File: src/rtl/mixpix_pkg.sv
// Shared definitions for the MixPix pixel sequencer: state codes, default
// timing constants and a small width helper.
package mixpix_pkg;

  typedef logic [2:0] state_t;

  localparam state_t S_IDLE = 3'd0;
  localparam state_t S_RST  = 3'd1;
  localparam state_t S_INT  = 3'd2;
  localparam state_t S_SH   = 3'd3;
  localparam state_t S_CMP  = 3'd4;
  localparam state_t S_RD   = 3'd5;
  localparam state_t S_DONE = 3'd6;

  localparam int T_RST_DEF  = 4;
  localparam int T_SH_DEF   = 2;
  localparam int T_TMO_DEF  = 255;
  localparam int DATA_W_DEF = 8;
  localparam int TINT_W_DEF = 16;

  function automatic int max3(input int a, input int b, input int c);
    int m;
    m = (a > b) ? a : b;
    return (m > c) ? m : c;
  endfunction

endpackage

File: src/rtl/pixel_seq_ctrl.sv
// Frame sequencer for one MixPix pixel channel: reset, integrate, sample/hold,
// compare and serial readout, with abort and conversion timeout.
module pixel_seq_ctrl
  import mixpix_pkg::*;
#(
  parameter int T_RST  = T_RST_DEF,
  parameter int T_SH   = T_SH_DEF,
  parameter int T_TMO  = T_TMO_DEF,
  parameter int DATA_W = DATA_W_DEF,
  parameter int TINT_W = TINT_W_DEF
) (
  input  logic              wb_clk_i,
  input  logic              wb_rst_ni,
  input  logic              frame_req_i,
  input  logic              abort_i,
  input  logic [TINT_W-1:0] cfg_tint_i,
  input  logic              cfg_path_i,
  input  logic              conv_done_i,
  input  logic              data_i,
  output logic              Sh_rst_o,
  output logic              counter_rst_o,
  output logic              Vd1_o,
  output logic              Vd2_o,
  output logic              Sw1_o,
  output logic              Sw2_o,
  output logic              Sh_o,
  output logic              Sh_cmp_o,
  output logic              start_o,
  output logic              rd_en_o,
  output logic              busy_o,
  output logic              valid_o,
  output logic              timeout_o,
  output logic [DATA_W-1:0] pix_data_o
);

  localparam int CW = max3(TINT_W, $clog2(T_TMO + 1), $clog2(DATA_W + 1));

  state_t            state, state_nxt;
  logic [CW-1:0]     cnt, cnt_nxt;
  logic [TINT_W-1:0] tint_m1;
  logic              path;
  logic [DATA_W-2:0] shreg;
  logic              accept, tmo_nxt, in_int;

  assign accept = (state == S_IDLE) && frame_req_i && !abort_i;

  // One shared phase counter; every transition reloads it to zero.
  always_comb begin
    state_nxt = state;
    cnt_nxt   = cnt + CW'(1);
    tmo_nxt   = 1'b0;
    case (state)
      S_IDLE: begin
        cnt_nxt = '0;
        if (accept) state_nxt = S_RST;
      end
      S_RST: if (cnt == CW'(T_RST - 1)) begin
        state_nxt = S_INT;
        cnt_nxt   = '0;
      end
      S_INT: if (cnt >= CW'(tint_m1)) begin
        state_nxt = S_SH;
        cnt_nxt   = '0;
      end
      S_SH: if (cnt == CW'(T_SH - 1)) begin
        state_nxt = S_CMP;
        cnt_nxt   = '0;
      end
      S_CMP: begin
        // cnt counts cycles waited after the start cycle
        if (conv_done_i) begin
          state_nxt = S_RD;
          cnt_nxt   = '0;
        end else if (cnt == CW'(T_TMO)) begin
          state_nxt = S_IDLE;
          cnt_nxt   = '0;
          tmo_nxt   = 1'b1;
        end
      end
      S_RD: if (cnt == CW'(DATA_W - 1)) begin
        state_nxt = S_DONE;
        cnt_nxt   = '0;
      end
      S_DONE: begin
        state_nxt = S_IDLE;
        cnt_nxt   = '0;
      end
      default: begin
        state_nxt = S_IDLE;
        cnt_nxt   = '0;
      end
    endcase
    if (abort_i && state != S_IDLE) begin
      state_nxt = S_IDLE;
      cnt_nxt   = '0;
      tmo_nxt   = 1'b0;
    end
  end

  assign in_int = (state_nxt == S_INT);

  // Outputs are decoded from the next state so they line up with the state register.
  always_ff @(posedge wb_clk_i or negedge wb_rst_ni) begin
    if (!wb_rst_ni) begin
      state         <= S_IDLE;
      cnt           <= '0;
      tint_m1       <= '0;
      path          <= 1'b0;
      shreg         <= '0;
      Sh_rst_o      <= 1'b0;
      counter_rst_o <= 1'b0;
      Vd1_o         <= 1'b0;
      Vd2_o         <= 1'b0;
      Sw1_o         <= 1'b0;
      Sw2_o         <= 1'b0;
      Sh_o          <= 1'b0;
      Sh_cmp_o      <= 1'b0;
      start_o       <= 1'b0;
      rd_en_o       <= 1'b0;
      busy_o        <= 1'b0;
      valid_o       <= 1'b0;
      timeout_o     <= 1'b0;
      pix_data_o    <= '0;
    end else begin
      state <= state_nxt;
      cnt   <= cnt_nxt;
      if (accept) begin
        tint_m1 <= (cfg_tint_i == '0) ? '0 : cfg_tint_i - TINT_W'(1);
        path    <= cfg_path_i;
      end
      if (state == S_RD) shreg <= (DATA_W-1)'({shreg, data_i});
      if (state == S_RD && state_nxt == S_DONE) pix_data_o <= {shreg, data_i};
      Sh_rst_o      <= (state_nxt == S_RST);
      counter_rst_o <= (state_nxt == S_RST);
      Vd1_o         <= in_int && !path;
      Sw1_o         <= in_int && !path;
      Vd2_o         <= in_int && path;
      Sw2_o         <= in_int && path;
      Sh_o          <= (state_nxt == S_SH);
      Sh_cmp_o      <= (state_nxt == S_CMP);
      start_o       <= (state_nxt == S_CMP) && (state != S_CMP);
      rd_en_o       <= (state_nxt == S_RD);
      busy_o        <= (state_nxt != S_IDLE);
      valid_o       <= (state_nxt == S_DONE);
      timeout_o     <= tmo_nxt;
    end
  end

endmodule

File: config.mk
export PLATFORM = asap7
export DESIGN_NAME = pixel_seq_ctrl
export DESIGN_NICKNAME = d
export VERILOG_FILES = /design/src/rtl/mixpix_pkg.sv /design/src/rtl/pixel_seq_ctrl.sv
export SDC_FILE = /design/constraint.sdc
export NUM_CORES = 1
export LEC_CHECK = 0
export BUFFER_PORTS_ARGS = -buffer_cell BUFx3_ASAP7_75t_R
export CORE_ASPECT_RATIO = 1.1
export CORE_MARGIN = 1.2
export CORE_UTILIZATION = 59
export CORNER = BC
export DETAILED_ROUTE_END_ITERATION = 10
export HOLD_SLACK_MARGIN = 12.0
export PLACE_DENSITY_LB_ADDON = 0.1
export SKIP_LAST_GASP = 1
export SYNTH_ARGS = -nofsm -noshare
export SYNTH_HDL_FRONTEND = slang
export SYNTH_SLANG_ARGS = --single-unit
File: constraint.sdc
# times in ps, capacitances in fF
create_clock -name wb_clk_i -period 330 [get_ports wb_clk_i]
set_clock_uncertainty 10 [all_clocks]
set_input_delay 16.5 -clock wb_clk_i [delete_from_list [all_inputs] [get_ports wb_clk_i]]
set_output_delay 16.5 -clock wb_clk_i [all_outputs]
set_load 1 [all_outputs]
==> After elaboration in Yosys (flattened, before gate mapping) <==
Index checks and enable logic that the tools add are counted.
W data, S select, Z words.
{ "classes": {"addsub": 2, "order_cmp": 1, "eq_ne": 16, "n_mux": 22, "reduce_logical": 13} }
{ "ops": {"columns": ["cell", "n"], "rows": [
  ["$mux W16", 8],
  ["$pmux W16 S5", 1],
  ["$mux W3", 8],
  ["$pmux W3 S6", 1],
  ["$add A16 B1 Y16 const B", 1],
  ["$eq A16 B1 Y1 const B", 1],
  ["$eq A16 B2 Y1 const B", 1],
  ["$eq A16 B3 Y1 const B", 1],
  ["$eq A16 B8 Y1 const B", 1],
  ["$ge A16 B16 Y1", 1],
  ["$logic_not A16 Y1", 1],
  ["$sub A16 B1 Y16 const B", 1],
  ["$eq A3 B3 Y1 const B", 5],
  ["$eq A3 B2 Y1 const B", 4],
  ["$logic_and A1 B1 Y1", 7],
  ["$eq A3 B1 Y1 const B", 2],
  ["$reduce_bool A3 Y1", 2],
  ["$mux W1", 4],
  ["$logic_not A3 Y1", 1],
  ["$ne A3 B3 Y1 const B", 1],
  ["$logic_not A1 Y1", 2]
]} }
{ "totals": {"register_bits": 61, "inputBits": 23, "output_inout_bits": 21, "elab_cells": 70} }

==> Longest topological paths before layout <==
Gate-level depths: netlist (run 1).
{ "logic_depth": {"ltp_word": 8, "mapped_depth": 10, "depth_no_buf": 7} }

==> Worst setup path before layout (run 1) <==
No wires, ideal clock.
{ "synth_path": {"path_kind": "register to register", "from": "register cnt[0]", "to": "register cnt[15]", "setup_time_ps": 5.9, "arrival_time_ps": 269.0, "required_ps": 314.1, "setup_slack_ps": 45.1, "path_stages_with_launch": 8, "n_path_buf": 0, "period_less_slack_ps": 284.9, "path_cell_list": "DFFASRHQNx1 OR5x1 OR4x2 OR5x1 OR3x2 OR2x2 XNOR2x1 OA211x2"} }
{ "synth_via": {"elab_chain_len": 5, "elab_cells_between_ends": 14, "classes_between": "add/sub (1); order compare (1); eq/ne (4); mux (8)"} }
{ "synth_rtl": {"columns": ["element", "line_no", "rtl"], "rows": [
  ["start, declared", "pixel_seq_ctrl.sv:39", "logic [CW-1:0] cnt, cnt_nxt;"],
  ["start signal, assigned", "pixel_seq_ctrl.sv:126", "cnt <= cnt_nxt;"],
  ["$add A16 B1 Y16 / $eq A16 B8 Y1 (equally long branches)", "pixel_seq_ctrl.sv:50, pixel_seq_ctrl.sv:74", null],
  ["$mux W16", "pixel_seq_ctrl.sv:74", "end else if (cnt == CW'(T_TMO)) begin"],
  ["$mux W16", "pixel_seq_ctrl.sv:71", "if (conv_done_i) begin"],
  ["$pmux W16 S5 (*)", "pixel_seq_ctrl.sv:52", "case (state)"],
  ["$mux W16 (*)", "pixel_seq_ctrl.sv:93", "if (abort_i && state != S_IDLE) begin"],
  ["named net cnt_nxt[15]", "pixel_seq_ctrl.sv:39", null]
]} }
Mark *: on every way through the listed nets, which the timed path passes. The rest lies on a longest branch.
A chain may end at the register's enable or synchronous reset.

==> Worst setup path in the final report (run 1) <==
{ "layout_path": {"from": "register cnt[4]", "to": "register cnt[15]"} }
The elaborated chain is that of the path after synthesis.

==> metrics.txt, run 1 <==
initial core utilization about 60%; first-pass GRT wire length roughly 1600 um; worst skew pair latency around 48 ps; Hold WC Path Type input port to flip-flop; post-DR wirelength/cell around 1.6 um; Comb power frac approximately two fifths; GRT Total Usage approximately 9.0%; Routed WL 969 um; PortBufs 43; core footprint between 80 and 90 sq um; postcts setup bufs 0; area of the die roughly 140 sq um; MaxCap Viol Count 0; Worst-path clk slew 28 ps; pin count of the biggest net entering global routing between 60 and 70; TritonCTS buffer count 9; Synth top area share between 40 and 50%; VDD IR max ~3300 uV; CTS tree built; max incr delay on CP a little under 60 ps; worst slew pin tran 191 ps; num ports 44; Syn Area/Cell 0.144 sq um; fill count 391; Sw Share between 30% and 40%; cell-internal power approximately 0.47 mW; # nets final between 500 and 600; DR DRC count 0; LEAKAGE 35.5 nW; post-synthesis register bit count just over 60; adder-cell share of the synthesized area 0.255%; die width around 11 um; sequential area share after synthesis 44.9%; CP dominant cell by count OR5x1; # diodes 0; Crit. End Element flip-flop; RSZ-0062 raised after global routing no; Synth warnings 1; xor/xnor share of the synthesized area under 10%; Final Util between 70 and 80%; Max Slew Vio Count 0; grt ovf 0; Simple-Gate Fraction of Synth Area between 10% and 20%; CP Max Fanout 6; row count 35; layout cell share with drive strength beyond 1 a little over two fifths; Tmin final between 200 and 300 ps; Yosys top cell by area DFFASRHQNx1; max_slew headroom roughly two fifths; final hold viol count 0; Area growth syn-to-layout 27.7%; # setup viols final 0; GPL Wtd Cong between 0.5 and 0.6; Max Fclk ~3400 MHz; Worst Path Class, Setup flip-flop to flip-flop; CP startpoint kind flip-flop; Net Switching 0.295 mW; crit path max-delay cell type DFFASRHQNx1; Antenna Nets Post-Route 0; htree depth 3; vias in the first global route approximately 3700; CP arrival between 300 and 400 ps; mapped cell area ~50 sq um; via count between 3000 and 4000; Compound-Gate Fraction of Synth Area between 20% and 30%; Pre-antenna DRT Iters 4; die height ~12 um; CTS Buffer Depth 2; Clk network pwr share ~22%; DRT iter0 DRCs between 100 and 150; Setup TNS Final 0 ps; largest family of logic cells by synthesized area compound AO/OA/AOI/OAI gates; Placed Instances 519; outcome finished, final reports clean; Non-Filler Instances just over 600; pwr/cell area approximately 12000 nW/um^2; DPL Wire Length slightly below 700 um; synth unique cells 35; drt via density 6.38; Period Utilization, post-route 88.3%; register share of total power approximately two fifths; main area contributors after synthesis DFFASRHQNx1 45%, XNOR2x2 6.2%, OA211x2 5.9%; Root Driver BUFx2; CP Cell Sequence OR5x1 > OR4x2 > OR5x1 > OR3x2 > OR2x2 > XNOR2x1 > OA211x2; CP required between 300 and 400 ps; Syn Inst Count roughly 360; clk sinks ~60
routing by layer:
layer  wire length [um]  track usage (%)  vias to the layer above
M1                    -                -                     1526
M4                  100             2.46                       31
M2                  311             18.2                     2099
M3                  531             20.2                      221
M5                   20             2.20                        5
M6                    3                0                        2
M7                    3            0.250                        -
Yosys cell counts:
cell type    count
AND4x1           3
AO221x1          3
OR4x2            1
AOI22x1          1
OR5x1            4
BUFx2           14
MAJx2            1
AND5x1           7
OA211x2         26
AOI211x1         1
OAI21x1         14
OA21x2          18
XNOR2x2         20
OR3x1           16
BUFx6f           1
XNOR2x1          1
INVx1           54
NAND2x1         18
AO21x1          17
AOI21x1         13
OR3x4            2
OR3x2            1
OAI22x1          4
AND3x1          17
DFFASRHQNx1     61
TIEHIx1          1
AND2x2          16
OR4x1            2
AO22x1           3
AO32x1           1
NOR2x1           7
OR2x2            4
NOR3x1           1
AOI221x1         1
XOR2x2           3
critical path, delay by kind of cell (launching register included):
family / cells / cell delay [ps]
compound gates: 1 / 27
xor+xnor: 1 / 14
flops: 1 / 58
simple gates: 5 / 179
power by group through the flow:
stage	Clock, mW	Combinational [mW]	Sequential (mW)
6_report	0.169	0.295	0.300
5_1_grt	0.178	0.308	0.303
4_1_cts	0.168	0.292	0.300
3_5_place_dp	0	0.254	0.307
3_3_place_gp	0	0.250	0.305
2_1_floorplan	0	0.212	0.303
registers in the layout, summed over array words and instances, names as in the netlist:
signal and count:
pix_data_o 8, cnt 16, path 1, counter_rst_o 1, Sh_o 1, busy_o 1, Sw1_o 1, start_o 1
Sh_cmp_o 1, shreg 7, valid_o 1, rd_en_o 1, timeout_o 1, Sw2_o 1, tint_m1 16, state 3
what timing repair did:
item                       4_1_cts  5_1_grt
hold buffers                    73        1
hold endpoints to repair        93        1
setup endpoints to repair        0        0
resized for setup                0        0
cell type report:
cell class | count | area [sq um] | area share, %
clock buffers | 9 | 0.656 | 0.997
clock inverters | 7 | 0.612 | 0.931
inverters | 54 | 2.36 | 3.59
multi-input cells | 226 | 24.8 | 37.7
flip-flops and latches | 61 | 23.1 | 35.2
well taps | 70 | 2.04 | 3.10
tie cells | 61 | 2.67 | 4.06
repair buffers | 121 | 9.51 | 14.5
final timing paths:
check | slack [ps] | to | startpoint | depth (start not counted)
min in group asynchronous | 17 | pix_data_o[7] | wb_rst_ni | 3
max in group asynchronous | 252 | cnt[3] | wb_rst_ni | 3
min reg2reg | 33 | shreg[6] | shreg[6] | 1
max | 39 | cnt[15] | cnt[4] | 7
min | 14 | tint_m1[14] | frame_req_i | 6
max reg2reg | 39 | cnt[15] | cnt[4] | 7
through the flow:
stage / worst slack [ps] / power [mW] / hold slack [ps] / cell area [sq um]
after floorplan: 45.1 / 0.514 / -10.4 / 54.1
after global placement: 45.6 / 0.555 / 21.7 / 59.1
after detailed placement: 42.7 / 0.560 / 21.7 / 59.1
after CTS: 40.3 / 0.760 / 12.0 / 65.7
after global routing: 36.2 / 0.789 / 13.2 / 65.8
final: 38.7 / 0.764 / 13.8 / 65.8
logic make-up after synthesis:
| group | after synthesis |
|---|---|
| AO/OA/AOI/OAI | 102 |
| XOR/XNOR | 24 |
| adder cells (fa/ha/maj) | 1 |
| buffers and inverters | 69 |
| flip-flops | 61 |
| other | 1 |
| AND/OR/NAND/NOR | 99 |
cell usage in the layout (no fill, tap or decap), types with 5 or more instances in the layout:
master,synthesis,layout
AO21x1,17,17
OAI21x1,14,14
OA211x2,26,26
INVx4,0,5
NOR2x1,7,7
NAND2x1,18,18
INVx1,54,54
OA21x2,18,18
AND3x1,17,17
DFFASRHQNx1,61,61
AND5x1,7,7
AOI21x1,13,13
BUFx3,0,47
XNOR2x2,20,20
BUFx2,14,83
OR3x1,16,16
AND2x2,16,16
TIEHIx1,1,61
No activity file was read; power rests on OpenSTA's default activity.
==> run 2: changes to the inputs <==
--- a/config.mk
+++ b/config.mk
@@ -8,8 +8,10 @@
 export BUFFER_PORTS_ARGS = -buffer_cell BUFx3_ASAP7_75t_R
 export CORE_ASPECT_RATIO = 1.1
 export CORE_MARGIN = 1.2
-export CORE_UTILIZATION = 59
+export CORE_UTILIZATION = 61
 export CORNER = BC
+export CTS_BUF_LIST = BUFx4_ASAP7_75t_R
+export CTS_CLUSTER_SIZE = 40
 export DETAILED_ROUTE_END_ITERATION = 10
 export HOLD_SLACK_MARGIN = 12.0
 export PLACE_DENSITY_LB_ADDON = 0.1
==> run 2 against run 1 <==
Against the previous run: routed wire length shrank 3.2%; power grew 3.3%; die area shrank 2.6%; combinational power is essentially flat; design area shrank 0.40%; register-to-register slack is essentially flat; setup slack lost 0.18 ps; highest routed layer is now M5.
==> metrics.txt, run 2 (synthesis gave the netlist of run 1 again) <==
CP dominant cell by count OR5x1; htree depth 3; Root Driver BUFx4; CTS tree built; R2R Path Start cnt[4]; Crit. End Element flip-flop; GRT Total Usage around 9%; register share of total power about 38%; Antenna Nets Post-Route 0; CP startpoint kind flip-flop; cell-internal power 0.496 mW; # diodes 0; Period Utilization, post-route a little under 90%; max incr delay on CP 55 ps; grt ovf 0; critical path depth 7; vias in the first global route approximately 3700; layout cell share with drive strength beyond 1 41.7%; Worst R2R End cnt[15]; Net Switching slightly below 0.3 mW; Max Slew Vio Count 0; GPL Wtd Cong 0.618; WL M2 313 um; DR DRC count 0; first-pass GRT wire length between 1500 and 2000 um; pwr/cell area ~12000 nW/um^2; worst skew pair latency ~47 ps; CP arrival ~320 ps; num ports between 40 and 50; Clk network pwr share about a quarter; launch point of the worst path cnt[4]; Routed WL between 900 and 1000 um; via count roughly 3800; Comb power frac 37.2%; CP required between 300 and 400 ps; # nets final 550; Hold WC Path Type input port to async pin; fill count approximately 390; initial core utilization 62.7%; register area 23.1 sq um; die width 11.2 um; final hold viol count 0; FF-to-FF path depth 7; commonest non-fill, non-tap cell in the layout BUFx2; area of the die between 100 and 150 sq um; r2r setup slk roughly 39 ps; DRT iter0 DRCs around 130; Pre-antenna DRT Iters 4; M4 routed WL roughly 87 um; RSZ-0062 raised after global routing no; Setup crit end cnt[15]; PortBufs 43; drt via density 6.37; M3 WL 520 um; Top Family by Delay on Critical Path simple AND/OR/NAND/NOR gates; multi-input logic area 24.8 sq um; Largest regs cnt x16, tint_m1 x16, pix_data_o x8; most frequent cells in the layout 67 x BUFx2, 61 x DFFASRHQNx1, 61 x TIEHIx1, 54 x INVx1, 47 x BUFx3; Tmin final ~290 ps; Worst Path Class, Setup flip-flop to flip-flop; LEAKAGE 35.4 nW; MaxCap Viol Count 0; die height approximately 12 um; Sw Share a little under two fifths; post-DR wirelength/cell 1.56 um; clk sinks about 60; CP Buf/Inv Count 0; overall power just under 0.8 mW; crit path max-delay cell type DFFASRHQNx1; TritonCTS buffer count 9; row count 35; Setup TNS Final 0 ps; CP Cell Sequence OR5x1 > OR4x2 > OR5x1 > OR3x2 > OR2x2 > XNOR2x1 > OA211x2; worst slew pin tran roughly 220 ps; Max Fclk approximately 3400 MHz; CP Max Fanout 6; pin count of the biggest net entering global routing 62; Area growth syn-to-layout 27.2%; max_slew headroom a little under a third; DPL Wire Length about 660 um; # setup viols final 0; Worst-path clk slew roughly 18 ps; outcome finished, final reports clean; postcts setup bufs 0; VDD IR max between 3000 and 4000 uV; core footprint 82.2 sq um; CTS Buffer Depth 2
==> run 2: worst register-to-register path: stages, from the launching register on <==
cell	delay (ps)
DFFASRHQNx1	55
OR5x1	44
OR4x2	43
OR5x1	46
OR3x2	30
OR2x2	19
XNOR2x1	14
OA211x2	27
==> run 2: worst min path at each step <==
stage	to	cells past startpoint	start	slack (ps)
after floorplan	Sh_cmp_o	0	wb_rst_ni	-10
after global placement	shreg[0]	2	data_i	22
after detailed placement	shreg[0]	2	data_i	22
after CTS	tint_m1[1]	5	cfg_tint_i[1]	12
after global routing	tint_m1[1]	5	cfg_tint_i[0]	12
final	Sw1_o	3	wb_rst_ni	9
==> run 2: metrics by stage <==
step	instances	utilization, %	worst slack (ps)	hold WS, ps	area (sq um)
floorplan	417	-	45.1	-10.4	54.1
finish	602	79.8	38.6	9.22	65.5
CTS	602	79.8	39.8	12.1	65.5
detailed placement	519	72.0	41.7	22.1	59.1
global route	602	79.8	33.1	12.3	65.5
global placement	519	72.0	45.5	21.7	59.1
==> run 2: layout make-up <==
| cell class | instances | share of cell area, % |
|---|---|---|
| clock inverters | 7 | 0.912 |
| tie cells | 61 | 4.07 |
| flip-flops and latches | 61 | 35.3 |
| repair buffers | 114 | 13.7 |
| inverters | 54 | 3.60 |
| clock buffers | 9 | 1.40 |
| well taps | 70 | 3.12 |
| multi-input cells | 226 | 37.9 |
==> run 2: power by group through the flow <==
stage               Combinational (mW)  Clock (mW)  Sequential, mW
CTS                              0.290       0.194           0.301
global route                     0.306       0.203           0.304
global placement                 0.250           0           0.305
floorplan                        0.212           0           0.303
detailed placement               0.254           0           0.306
finish                           0.294       0.195           0.300
==> run 2: what timing repair did <==
item,in CTS,in global routing
setup endpoints to repair,0,0
gates resized for setup,0,0
hold buffers,67,0
endpoints found under the hold margin,92,0
==> run 2: per-layer routing <==
layer  track usage (%)  vias to the layer above  share of wire (%)
M2                18.3                     2113                 33
M1                   -                     1513                  -
M5                2.16                        0                1.8
M3                19.8                      189                 55
M6                   0                        0                  0
M7                   0                        -                  0
M4                3.10                       21                9.3
==> run 3: changes to the inputs <==
--- a/config.mk
+++ b/config.mk
@@ -8,13 +8,13 @@
 export BUFFER_PORTS_ARGS = -buffer_cell BUFx3_ASAP7_75t_R
 export CORE_ASPECT_RATIO = 1.1
 export CORE_MARGIN = 1.2
-export CORE_UTILIZATION = 61
+export CORE_UTILIZATION = 35
 export CORNER = BC
 export CTS_BUF_LIST = BUFx4_ASAP7_75t_R
 export CTS_CLUSTER_SIZE = 40
 export DETAILED_ROUTE_END_ITERATION = 10
 export HOLD_SLACK_MARGIN = 12.0
-export PLACE_DENSITY_LB_ADDON = 0.1
+export PLACE_DENSITY = 0.65
 export SKIP_LAST_GASP = 1
 export SYNTH_ARGS = -nofsm -noshare
 export SYNTH_HDL_FRONTEND = slang
==> run 3 against run 2 <==
Against the previous run: global-route usage is 3.1 points lower; register-to-register slack hardly changed; final cell count is 4.5% higher; largest cell class unchanged; critical endpoint unchanged.
==> metrics.txt, run 3 (synthesis gave the netlist of run 1 again) <==
outcome finished, final reports clean; LEAKAGE 35.5 nW; DR DRC count 0; initial core utilization 36.1%; WL M2 between 300 and 400 um; htree depth 3; Pre-antenna DRT Iters 4; worst skew pair latency between 40 and 50 ps; Max Fclk ~3400 MHz; Sw Share between 30% and 40%; Period Utilization, post-route between 80% and 90%; commonest non-fill, non-tap cell in the layout BUFx2; Comb power frac 37.4%; grt ovf 0; CP Max Fanout 6; Largest regs cnt x16, tint_m1 x16, pix_data_o x8; Final Cell Area around 66 sq um; Hold Startpoint abort_i; register area between 20 and 25 sq um; max incr delay on CP around 56 ps; via count 3781; CP startpoint kind flip-flop; Worst Hold End counter_rst_o; DRT iter0 DRCs between 40 and 50; Placed Area approximately 60 sq um; r2r setup slk 38 ps; die height ~15 um; DPL Wire Length approximately 670 um; CP Buf/Inv Count 0; VDD IR max 3400 uV; Max Slew Vio Count 0; die width 14.0 um; Final Util a little under half; MaxCap Viol Count 0; pwr/cell area approximately 12000 nW/um^2; CP arrival about 320 ps; post-DR wirelength/cell between 1.5 and 2 um; vias in the first global route 3682; Placed Instances between 500 and 600; register share of total power about 39%; Top Family by Delay on Critical Path simple AND/OR/NAND/NOR gates; Area growth syn-to-layout 29.0%; PortBufs 43; GRT Total Usage a little under 6%; area of the die around 210 sq um; core footprint around 140 sq um; M3 WL around 500 um; pin count of the biggest net entering global routing 62; Worst-path clk slew ~16 ps; fill count a little over 700; drt via density between 6 and 7; most frequent cells in the layout 72 x BUFx2, 61 x DFFASRHQNx1, 61 x TIEHIx1, 54 x INVx1, 47 x BUFx3; Crit. End Element flip-flop; Clk network pwr share between 20% and 30%; Root Driver BUFx4; setup ws final between 30 and 40 ps; postcts setup bufs 0; # setup viols final 0; worst slew pin tran approximately 210 ps; Antenna Nets Post-Route 0; # diodes 0; TritonCTS buffer count 9; # nets final 555; FF-to-FF path depth 7; row count 46; M4 routed WL 65 um; first-pass GRT wire length ~1600 um; final hold viol count 0; Setup WS pre-CTS 41.5 ps; Worst R2R End cnt[15]; clk sinks around 60; RSZ-0062 raised after global routing no; cell-internal power 0.494 mW; multi-input logic area between 20 and 25 sq um; Tmin final about 290 ps; layout cell share with drive strength beyond 1 a little over two fifths; Hold WC Path Type input port to flip-flop; max_slew headroom 33.8%; Setup TNS Final 0 ps; CP required between 300 and 400 ps; hold path depth 5; WHS between 10 and 15 ps; Worst Path Class, Setup flip-flop to flip-flop; CTS tree built; CP dominant cell by count OR5x1; num ports 44; Net Switching 0.285 mW; Non-Filler Instances between 600 and 700; R2R Path Start cnt[4]; crit path max-delay cell type DFFASRHQNx1; GPL Wtd Cong roughly 0.56; Routed WL 968 um; CTS Buffer Depth 2; overall power ~0.8 mW; CP Cell Sequence OR5x1 > OR4x2 > OR5x1 > OR3x2 > OR2x2 > XNOR2x1 > OA211x2
==> run 3: worst max-delay path by stage <==
stage	start	to	slack [ps]	cells after the start
after floorplan	cnt[0]	cnt[15]	45	7
after global placement	cnt[4]	cnt[15]	45	7
after detailed placement	cnt[4]	cnt[15]	42	7
after CTS	cnt[4]	cnt[15]	39	7
after global routing	cnt[4]	cnt[15]	33	7
final	cnt[4]	cnt[15]	38	7
==> run 3: worst min-delay path: cells and delay by family <==
family	cells	cell delay, ps
buf+inv	3	36
simple gates	2	28
==> run 3: power by group through the flow <==
stage | logic, mW | clock network, mW | registers, mW
2_1_floorplan | 0.212 | 0 | 0.303
3_3_place_gp | 0.251 | 0 | 0.305
3_5_place_dp | 0.255 | 0 | 0.307
4_1_cts | 0.291 | 0.190 | 0.301
5_1_grt | 0.306 | 0.198 | 0.305
6_report | 0.292 | 0.187 | 0.300
==> run 3: area by class of cell <==
cell class | count | area share, %
clock inverters | 7 | 0.768
multi-input cells | 226 | 37.3
flip-flops and latches | 61 | 34.8
well taps | 92 | 4.04
repair buffers | 119 | 14.1
inverters | 54 | 3.55
tie cells | 61 | 4.02
clock buffers | 9 | 1.38
==> run 3: repair_timing <==
action,4_1_cts,5_1_grt
hold buffers,72,0
gates resized for setup,0,0
hold endpoints to repair,92,0
==> run 3: routing by layer <==
metal / global-route usage [%] / vias up / share of wire [%]
M7: 0 / - / 0
M4: 2.16 / 20 / 6.7
M1: - / 1521 / -
M2: 12.1 / 2098 / 39
M6: 0 / 0 / 0
M5: 1.41 / 0 / 1.9
M3: 12.7 / 142 / 52
